### config.mk
export PLATFORM = ihp-sg13g2
export DESIGN_NAME = mips_multicycle_ctrl
export DESIGN_NICKNAME = d
export VERILOG_FILES = /design/src/rtl/mips_ctrl_pkg.sv /design/src/rtl/mem_wait_timer.sv /design/src/rtl/mips_multicycle_ctrl.sv
export SDC_FILE = /design/constraint.sdc
export NUM_CORES = 1
export LEC_CHECK = 0
export BUFFER_PORTS_ARGS = -buffer_cell sg13g2_buf_2
export CAP_MARGIN = 30
export CORE_AREA = 18 18 81 84
export CTS_CLUSTER_DIAMETER = 50
export DETAILED_ROUTE_END_ITERATION = 7
export DIE_AREA = 0 0 99 102
export HOLD_SLACK_MARGIN = 0.06
export PLACE_DENSITY = 0.78
export SLEW_MARGIN = 30
export SYNTH_ARGS = -nofsm -noshare
export SYNTH_HDL_FRONTEND = slang
export SYNTH_SLANG_ARGS = --single-unit
### constraint.sdc
create_clock -name Clk -period 2.2 [get_ports Clk]
set_input_delay 0.44 -clock Clk [delete_from_list [all_inputs] [get_ports Clk]]
set_output_delay 0.44 -clock Clk [all_outputs]
set_load 0.01 [all_outputs]
### src/rtl/mips_ctrl_pkg.sv
// Shared encodings for the multi-cycle MIPS controller.
// States, opcodes, ALUOp and PCSrc codes.
package mips_ctrl_pkg;

    typedef enum logic [3:0] {
        S_FETCH    = 4'd0,
        S_DECODE   = 4'd1,
        S_EXEC_R   = 4'd2,
        S_EXEC_I   = 4'd3,
        S_MEM_ADDR = 4'd4,
        S_MEM_RD   = 4'd5,
        S_MEM_WR   = 4'd6,
        S_WB_R     = 4'd7,
        S_WB_I     = 4'd8,
        S_WB_MEM   = 4'd9,
        S_BRANCH   = 4'd10,
        S_JUMP     = 4'd11,
        S_TRAP     = 4'd12
    } state_e;

    localparam logic [5:0] OP_RTYPE = 6'b000000;
    localparam logic [5:0] OP_LW    = 6'b100011;
    localparam logic [5:0] OP_SW    = 6'b101011;
    localparam logic [5:0] OP_ADDI  = 6'b001000;
    localparam logic [5:0] OP_BEQ   = 6'b000100;
    localparam logic [5:0] OP_J     = 6'b000010;

    localparam logic [1:0] ALU_ADD   = 2'b00;
    localparam logic [1:0] ALU_SUB   = 2'b01;
    localparam logic [1:0] ALU_FUNCT = 2'b10;

    localparam logic [1:0] PC_SEQ = 2'b00;
    localparam logic [1:0] PC_BR  = 2'b01;
    localparam logic [1:0] PC_JMP = 2'b10;

    // Opcodes whose execute step uses the immediate as operand B.
    function automatic logic imm_operand(input logic [5:0] op);
        return (op == OP_LW) || (op == OP_SW) || (op == OP_ADDI);
    endfunction

endpackage

### src/rtl/mem_wait_timer.sv
// Consecutive memory wait-state counter.
// Flags timeout once the count reaches MAX.
module mem_wait_timer #(
    parameter int MAX = 15
) (
    input  logic clk_i,
    input  logic rst_ni,
    input  logic clr_i,
    input  logic en_i,
    output logic timeout_o
);

    localparam logic [7:0] MAX_C = 8'(MAX);

    logic [7:0] cnt_q;
    logic [7:0] cnt_d;

    // Count register.
    always_ff @(posedge clk_i or negedge rst_ni) begin
        if (!rst_ni) cnt_q <= 8'd0;
        else         cnt_q <= cnt_d;
    end

    // Clear wins; saturate rather than wrap.
    always_comb begin
        cnt_d = cnt_q;
        if (clr_i)
            cnt_d = 8'd0;
        else if (en_i && cnt_q != 8'hFF)
            cnt_d = cnt_q + 8'd1;
    end

    assign timeout_o = (cnt_q == MAX_C);

endmodule

### src/rtl/mips_multicycle_ctrl.sv
// Multi-cycle MIPS control FSM.
// Sequences fetch/decode/execute/memory/write-back.
module mips_multicycle_ctrl
    import mips_ctrl_pkg::*;
#(
    parameter int MEM_WAIT_MAX = 15
) (
    input  logic       Clk,
    input  logic       Reset_n,
    input  logic [5:0] Opcode,
    input  logic       Zero,
    input  logic       Mem_Ready,
    output logic       ALUSrc,
    output logic [1:0] ALUOp,
    output logic       RegDst,
    output logic       MemtoReg,
    output logic       RegWrite,
    output logic       MemRead,
    output logic       MemWrite,
    output logic       IRWrite,
    output logic       PCWrite,
    output logic [1:0] PCSrc,
    output logic       Trap,
    output logic [3:0] State
);

    state_e state_q;
    state_e state_d;
    logic   wait_st;
    logic   wait_en;
    logic   tmo;

    assign wait_st = (state_q == S_FETCH) ||
                     (state_q == S_MEM_RD) ||
                     (state_q == S_MEM_WR);
    assign wait_en = wait_st && !Mem_Ready;

    mem_wait_timer #(
        .MAX(MEM_WAIT_MAX)
    ) u_timer (
        .clk_i    (Clk),
        .rst_ni   (Reset_n),
        .clr_i    (!wait_en),
        .en_i     (wait_en),
        .timeout_o(tmo)
    );

    // State register.
    always_ff @(posedge Clk or negedge Reset_n) begin
        if (!Reset_n) state_q <= S_FETCH;
        else          state_q <= state_d;
    end

    // Next-state logic.
    always_comb begin
        state_d = state_q;
        unique case (state_q)
            S_FETCH: begin
                if (Mem_Ready)  state_d = S_DECODE;
                else if (tmo)   state_d = S_TRAP;
            end
            S_DECODE: begin
                unique case (1'b1)
                    Opcode == OP_RTYPE: state_d = S_EXEC_R;
                    Opcode == OP_LW,
                    Opcode == OP_SW:    state_d = S_MEM_ADDR;
                    Opcode == OP_ADDI:  state_d = S_EXEC_I;
                    Opcode == OP_BEQ:   state_d = S_BRANCH;
                    Opcode == OP_J:     state_d = S_JUMP;
                    default:            state_d = S_TRAP;
                endcase
            end
            S_EXEC_R:   state_d = S_WB_R;
            S_EXEC_I:   state_d = S_WB_I;
            S_MEM_ADDR: state_d = (Opcode == OP_LW) ? S_MEM_RD : S_MEM_WR;
            S_MEM_RD: begin
                if (Mem_Ready)  state_d = S_WB_MEM;
                else if (tmo)   state_d = S_TRAP;
            end
            S_MEM_WR: begin
                if (Mem_Ready)  state_d = S_FETCH;
                else if (tmo)   state_d = S_TRAP;
            end
            S_WB_R, S_WB_I, S_WB_MEM,
            S_BRANCH, S_JUMP:   state_d = S_FETCH;
            S_TRAP:             state_d = S_TRAP;
            default:            state_d = S_TRAP;
        endcase
    end

    // Output decode; IR/PC loads are gated off while reset is held.
    always_comb begin
        ALUSrc   = 1'b0;
        ALUOp    = ALU_ADD;
        RegDst   = 1'b0;
        MemtoReg = 1'b0;
        RegWrite = 1'b0;
        MemRead  = 1'b0;
        MemWrite = 1'b0;
        IRWrite  = 1'b0;
        PCWrite  = 1'b0;
        PCSrc    = PC_SEQ;
        Trap     = 1'b0;
        unique case (state_q)
            S_FETCH: begin
                MemRead = 1'b1;
                IRWrite = Mem_Ready && Reset_n;
                PCWrite = Mem_Ready && Reset_n;
            end
            S_DECODE:   ALUSrc = imm_operand(Opcode);
            S_EXEC_R: begin
                ALUOp = ALU_FUNCT;
            end
            S_EXEC_I, S_MEM_ADDR: begin
                ALUSrc = 1'b1;
            end
            S_MEM_RD:   MemRead = 1'b1;
            S_MEM_WR:   MemWrite = 1'b1;
            S_WB_R: begin
                RegWrite = 1'b1;
                RegDst   = 1'b1;
            end
            S_WB_I:     RegWrite = 1'b1;
            S_WB_MEM: begin
                RegWrite = 1'b1;
                MemtoReg = 1'b1;
            end
            S_BRANCH: begin
                ALUOp   = ALU_SUB;
                PCWrite = Zero;
                PCSrc   = PC_BR;
            end
            S_JUMP: begin
                PCWrite = 1'b1;
                PCSrc   = PC_JMP;
            end
            S_TRAP:     Trap = 1'b1;
            default:    Trap = 1'b1;
        endcase
    end

    assign State = state_q;

endmodule

---- Yosys cells after proc, flatten, opt, wreduce, memory -nomap -nowiden ----
Cells that the tools add are included.
operators by class
  magnitude comparators ................... 0
  shift-type cells ........................ 0
  muxes and demuxes ....................... 20
  divide/modulo/power cells ............... 0
  add/sub/neg operators ................... 1
  reduce and logical (&&, ||, !) cells .... 16
  eq/ne operators ......................... 19
  multipliers ............................. 0
  bitwise gates (word level) .............. 0
operator list
  operator                                                                number
  4-bit case mux with 8 select lines                                      1
  4-bit case mux with 5 select lines                                      1
  4-bit by 3-bit equality test with 1-bit output (second input constant)  4
  4-bit equality test (second input constant)                             4
  4-bit 2-to-1 mux                                                        4
  8-bit 2-to-1 mux                                                        2
  6-bit equality test (second input constant)                             2
  12-bit OR reduction                                                     1
  8-bit by 1-bit adder with 8-bit output (second input constant)          1
  4-bit by 2-bit equality test with 1-bit output (second input constant)  2
  8-bit by 4-bit equality test with 1-bit output (second input constant)  1
  8-bit != test (second input constant)                                   1
  2-bit case mux with 2 select lines                                      2
  1-bit 2-to-1 mux                                                        7
  6-bit by 2-bit equality test with 1-bit output (second input constant)  1
  6-bit by 3-bit equality test with 1-bit output (second input constant)  1
  6-bit by 4-bit equality test with 1-bit output (second input constant)  1
  6-bit zero test                                                         1
  2-bit OR reduction                                                      3
  5-bit OR reduction                                                      1
  4-bit by 1-bit equality test with 1-bit output (second input constant)  1
  4-bit zero test                                                         1
  1-bit logical OR                                                        4
  1-bit logical AND                                                       3
  6 further kinds                                                         6
storage, ports and cells
  output and inout bits ................... 17
  ROM bits ................................ 0
  latch bits .............................. 0
  RAM bits ................................ 0
  flip-flop bits (word level) ............. 12
  memories kept ........................... 0

---- Logic depth before layout (Yosys ltp) ----
  depth after elaboration ................. 7
  depth in mapped cells ................... 5

---- By module ----
Synthesis repeated with hierarchy kept, for this count alone.
unflattened totals
  cell total of the unflattened synthesis .. 130
  area total of the unflattened synthesis .. 1772.6 um2
modules (own cells, without submodules)
  module                sequential area each (um2)  area each (um2)  cells each  instances
  mips_multicycle_ctrl  196.0                       1010.5           85          1
  mem_wait_timer        391.9                       762.0            45          1

---- Worst setup path after synthesis ----
No wires, ideal clock.
  kind .................................... input to output
  start point ............................. input Opcode[5]
  end point ............................... output ALUSrc
  data required time ...................... 1.760 ns
  arrival ................................. 0.848 ns
  path buffers ............................ 0
  stages .................................. 4
  setup slack ............................. 0.912 ns
  path through ............................ or2_1 > o21ai_1 > a21oi_1 > o21ai_1
between the ends
  cells in the longest elaborated chain, start to end .. 4
  elaborated cells between the ends (all ways) .. 6
RTL lines
  item                                    RTL line                     text
  start, declared                         mips_multicycle_ctrl.sv:10   input logic [5:0] Opcode,
  6-bit equality test                     mips_ctrl_pkg.sv:38          return (op == OP_LW) || (op == OP_SW) || (op == OP_ADDI);
  1-bit logical OR                        mips_ctrl_pkg.sv:38
  1-bit logical OR (*)                    mips_ctrl_pkg.sv:38
  1-bit case mux with 2 select lines (*)  mips_multicycle_ctrl.sv:104  unique case (state_q)
  end, declared                           mips_multicycle_ctrl.sv:13   output logic ALUSrc,
Every way passes the cells marked *; elsewhere a longest branch is shown, timed or not.

---- Worst setup path in the final report ----
  start point ............................. register state_q[1] (netlist: State[1])
  end point ............................... output PCWrite
between the ends
  cells in the longest elaborated chain, start to end .. 2
  elaborated cells between the ends (all ways) .. 4
RTL lines
  item                                                    RTL line                     text
  start, declared                                         mips_multicycle_ctrl.sv:27   state_e state_q;
  start signal, assigned                                  mips_multicycle_ctrl.sv:51   else state_q <= state_d;
  4-bit equality test or 4-bit zero test (tied branches)  mips_multicycle_ctrl.sv:104
  1-bit case mux with 3 select lines (*)                  mips_multicycle_ctrl.sv:104
  end, declared                                           mips_multicycle_ctrl.sv:21   output logic PCWrite,
Marks and branches as above.

==> run summary <==
post-CTS resize count -> 0
setup TNS -> 0 ns
antenna-violating nets left -> 0
Least-Margin Pin Slew -> 0.391 ns
Metal3 wire len -> 1.53 mm
CP max FO -> 7
clock tree buffer depth -> 2
synthesized cell area -> 1710 um2
Vias -> 1021
top post-synthesis cells by area -> dfrbpq_1 (34%), nor2_1 (7.2%), a21oi_1 (5.8%)
Main synth FF type -> dfrbpq_1
Max Cap Violations -> 0
Peak VDD IR -> 2160 uV
FF+latch count, synth -> 12
initial antenna violation count -> 0
Mapped Avg Cell Area -> 13.4 um2
Final Hold Viols -> 0
worst reg2reg path depth -> 5
WL/cell -> 22.6 um
WP data arrival -> 1.09 ns
aggregate global routing overflow -> 0
Core Region -> 4010 um2
share of layout cells above drive strength 1 -> 22.9%
max-fanout violation count -> 0
largest net degree at the start of global routing -> 9
post-route minimum period -> 1.53 ns
worst min path class -> reg2reg
Area Growth Syn to Fin -> 13.1%
Setup CP Type -> reg2out
CTS Buf Count -> 3
CTS tree -> built
register area share after synthesis -> 34.4%
Metal2 WL -> 1.83 mm
global-route wire length before repair -> 5.80 mm
number of diodes -> 0
R2R setup slack -> 1.01 ns
Root Buffer -> buf_2
die area -> 10100 um2
initial drt markers -> 93
Distinct cells, synth -> 29
Routed WL -> 3.55 mm
setup violators final -> 0
reg2reg end -> u_timer.cnt_q[4]
Total GRT Usage -> 5.04%
status -> finished clean
synthesized instance count -> 127
count of TritonRoute iterations in the first routing pass -> 4
Yosys top cell by area -> dfrbpq_1
CP required -> 1.76 ns
Hold Crit Depth -> 2
crit end category -> output pin
hpwl dp -> 2.89 mm
Clock Latency Late Sink -> 0.16 ns
Cell Count, Final, Fillers Out -> 157
clock-pin slew on the worst setup and hold paths -> 0.06 ns
Setup Skew -> 0.00454 ns
startpoint types -> register
hold wc startpoint -> u_timer.cnt_q[2]
IO buf count -> 26
IO Count -> 27
Yosys top cell area share -> 34.4%
row count -> 17
top cells by count, synth -> nor2_1 (17), dfrbpq_1 (12), a21oi_1 (11), o21ai_1 (11), nand2b_1 (10)
worst hold margin -> 0.334 ns
# hold bufs at CTS -> 0
RePlAce Congestion -> 0.548
# Taps -> 0
setup bufs post-CTS -> 0
Die W -> 99 um
r2r startpoint -> State[1]
Worst Hold End -> u_timer.cnt_q[2]
post-route cell area -> 1930 um2
power per standard cell area -> 435 nW/um2
# nets final -> 169
Die Span Y -> 102 um
P_leak -> 136 nW
Area after DPL -> 1900 um2
FMAX -> 653 MHz
placed instance count -> 154
RSZ-0062 raised after global routing -> false
Slew headroom -> 84.4%
H-tree Lvls -> 1
net count after synthesis -> 137
initial cell density of the core -> 42.6%
# fillers -> 251
vias in the first global route -> 978
clock sink count -> 12
Synthesis Warnings -> 1
Vias/cell -> 6.50
Residual DRC -> 0
most frequent cell after synthesis -> nor2_1
Slew Viols, Final -> 0
Final Cycle Share -> 69.6%
Routed Metal4 length -> 195 um
[registers in the layout, indices dropped and copies added (netlist names)]
register	cells
State	4
u_timer.cnt_q	8
[how the worst max path moves through the flow]
stage                    from       end  slack (ns)  depth (start not counted)
floorplan           Opcode[5]    ALUSrc        0.91                          4
global placement    Opcode[5]    ALUSrc        0.77                          6
detailed placement  Opcode[5]    ALUSrc        0.74                          6
CTS                  State[1]  RegWrite        0.66                          6
global route         State[1]   PCWrite        0.53                          6
finish               State[1]   PCWrite        0.67                          6
[where the power goes]
part            total, W  internal [W]  switching, W
registers       0.000389      0.000355     0.0000340
clock network  0.0000683     0.0000273     0.0000409
logic           0.000382      0.000169      0.000213
total           0.000839      0.000551      0.000288
[area by class of cell]
class | count | area (um2) | share of cell area, %
multi-input cells | 102 | 989 | 51.2
flip-flops and latches | 12 | 588 | 30.5
repair buffers | 34 | 294 | 15.2
inverters | 6 | 32.7 | 1.69
clock buffers | 3 | 27.2 | 1.41
[critical path, cell delays in order, from the launching register on]
cell and delay [ns]:
dfrbpq_1 0.23, buf_1 0.17, buf_1 0.17, nand2_1 0.09
nor2_1 0.10, nand2b_1 0.09, buf_2 0.08
[per-layer routing]
metal   up-vias  GRT usage (%)  part of all wire, %
Metal5        -              0                    0
Metal4        0          0.376                  5.5
Metal2      473           13.1                   52
Metal3       38           7.32                   43
Metal1      510              -                    -
[cells in the final DEF (no fill, tap or decap), drive strengths merged, types with 5 or more instances in the layout]
cell type  count
nand2          5
nand3          5
a21oi         12
or2            6
o21ai         11
dfrbpq        12
inv            6
nand4          5
buf           37
nor3          10
nand2b        10
nor2          18
[cells by family after synthesis]
group | after synthesis | synth area share [%]
XOR/XNOR | 2 | 1.70
flip-flops | 12 | 34.4
buffers and inverters | 13 | 7.65
AO/OA/AOI/OAI | 25 | 13.8
AND/OR/NAND/NOR | 75 | 42.4
[per-stage QoR]
stage	setup WS (ns)	total power, W	util [%]
floorplan	0.912	0.000659	-
global placement	0.767	0.000772	47.5
detailed placement	0.741	0.000778	47.5
CTS	0.662	0.000845	48.1
global route	0.534	0.000906	48.1
finish	0.668	0.000839	48.1
Power figures use the tool's default switching activity.
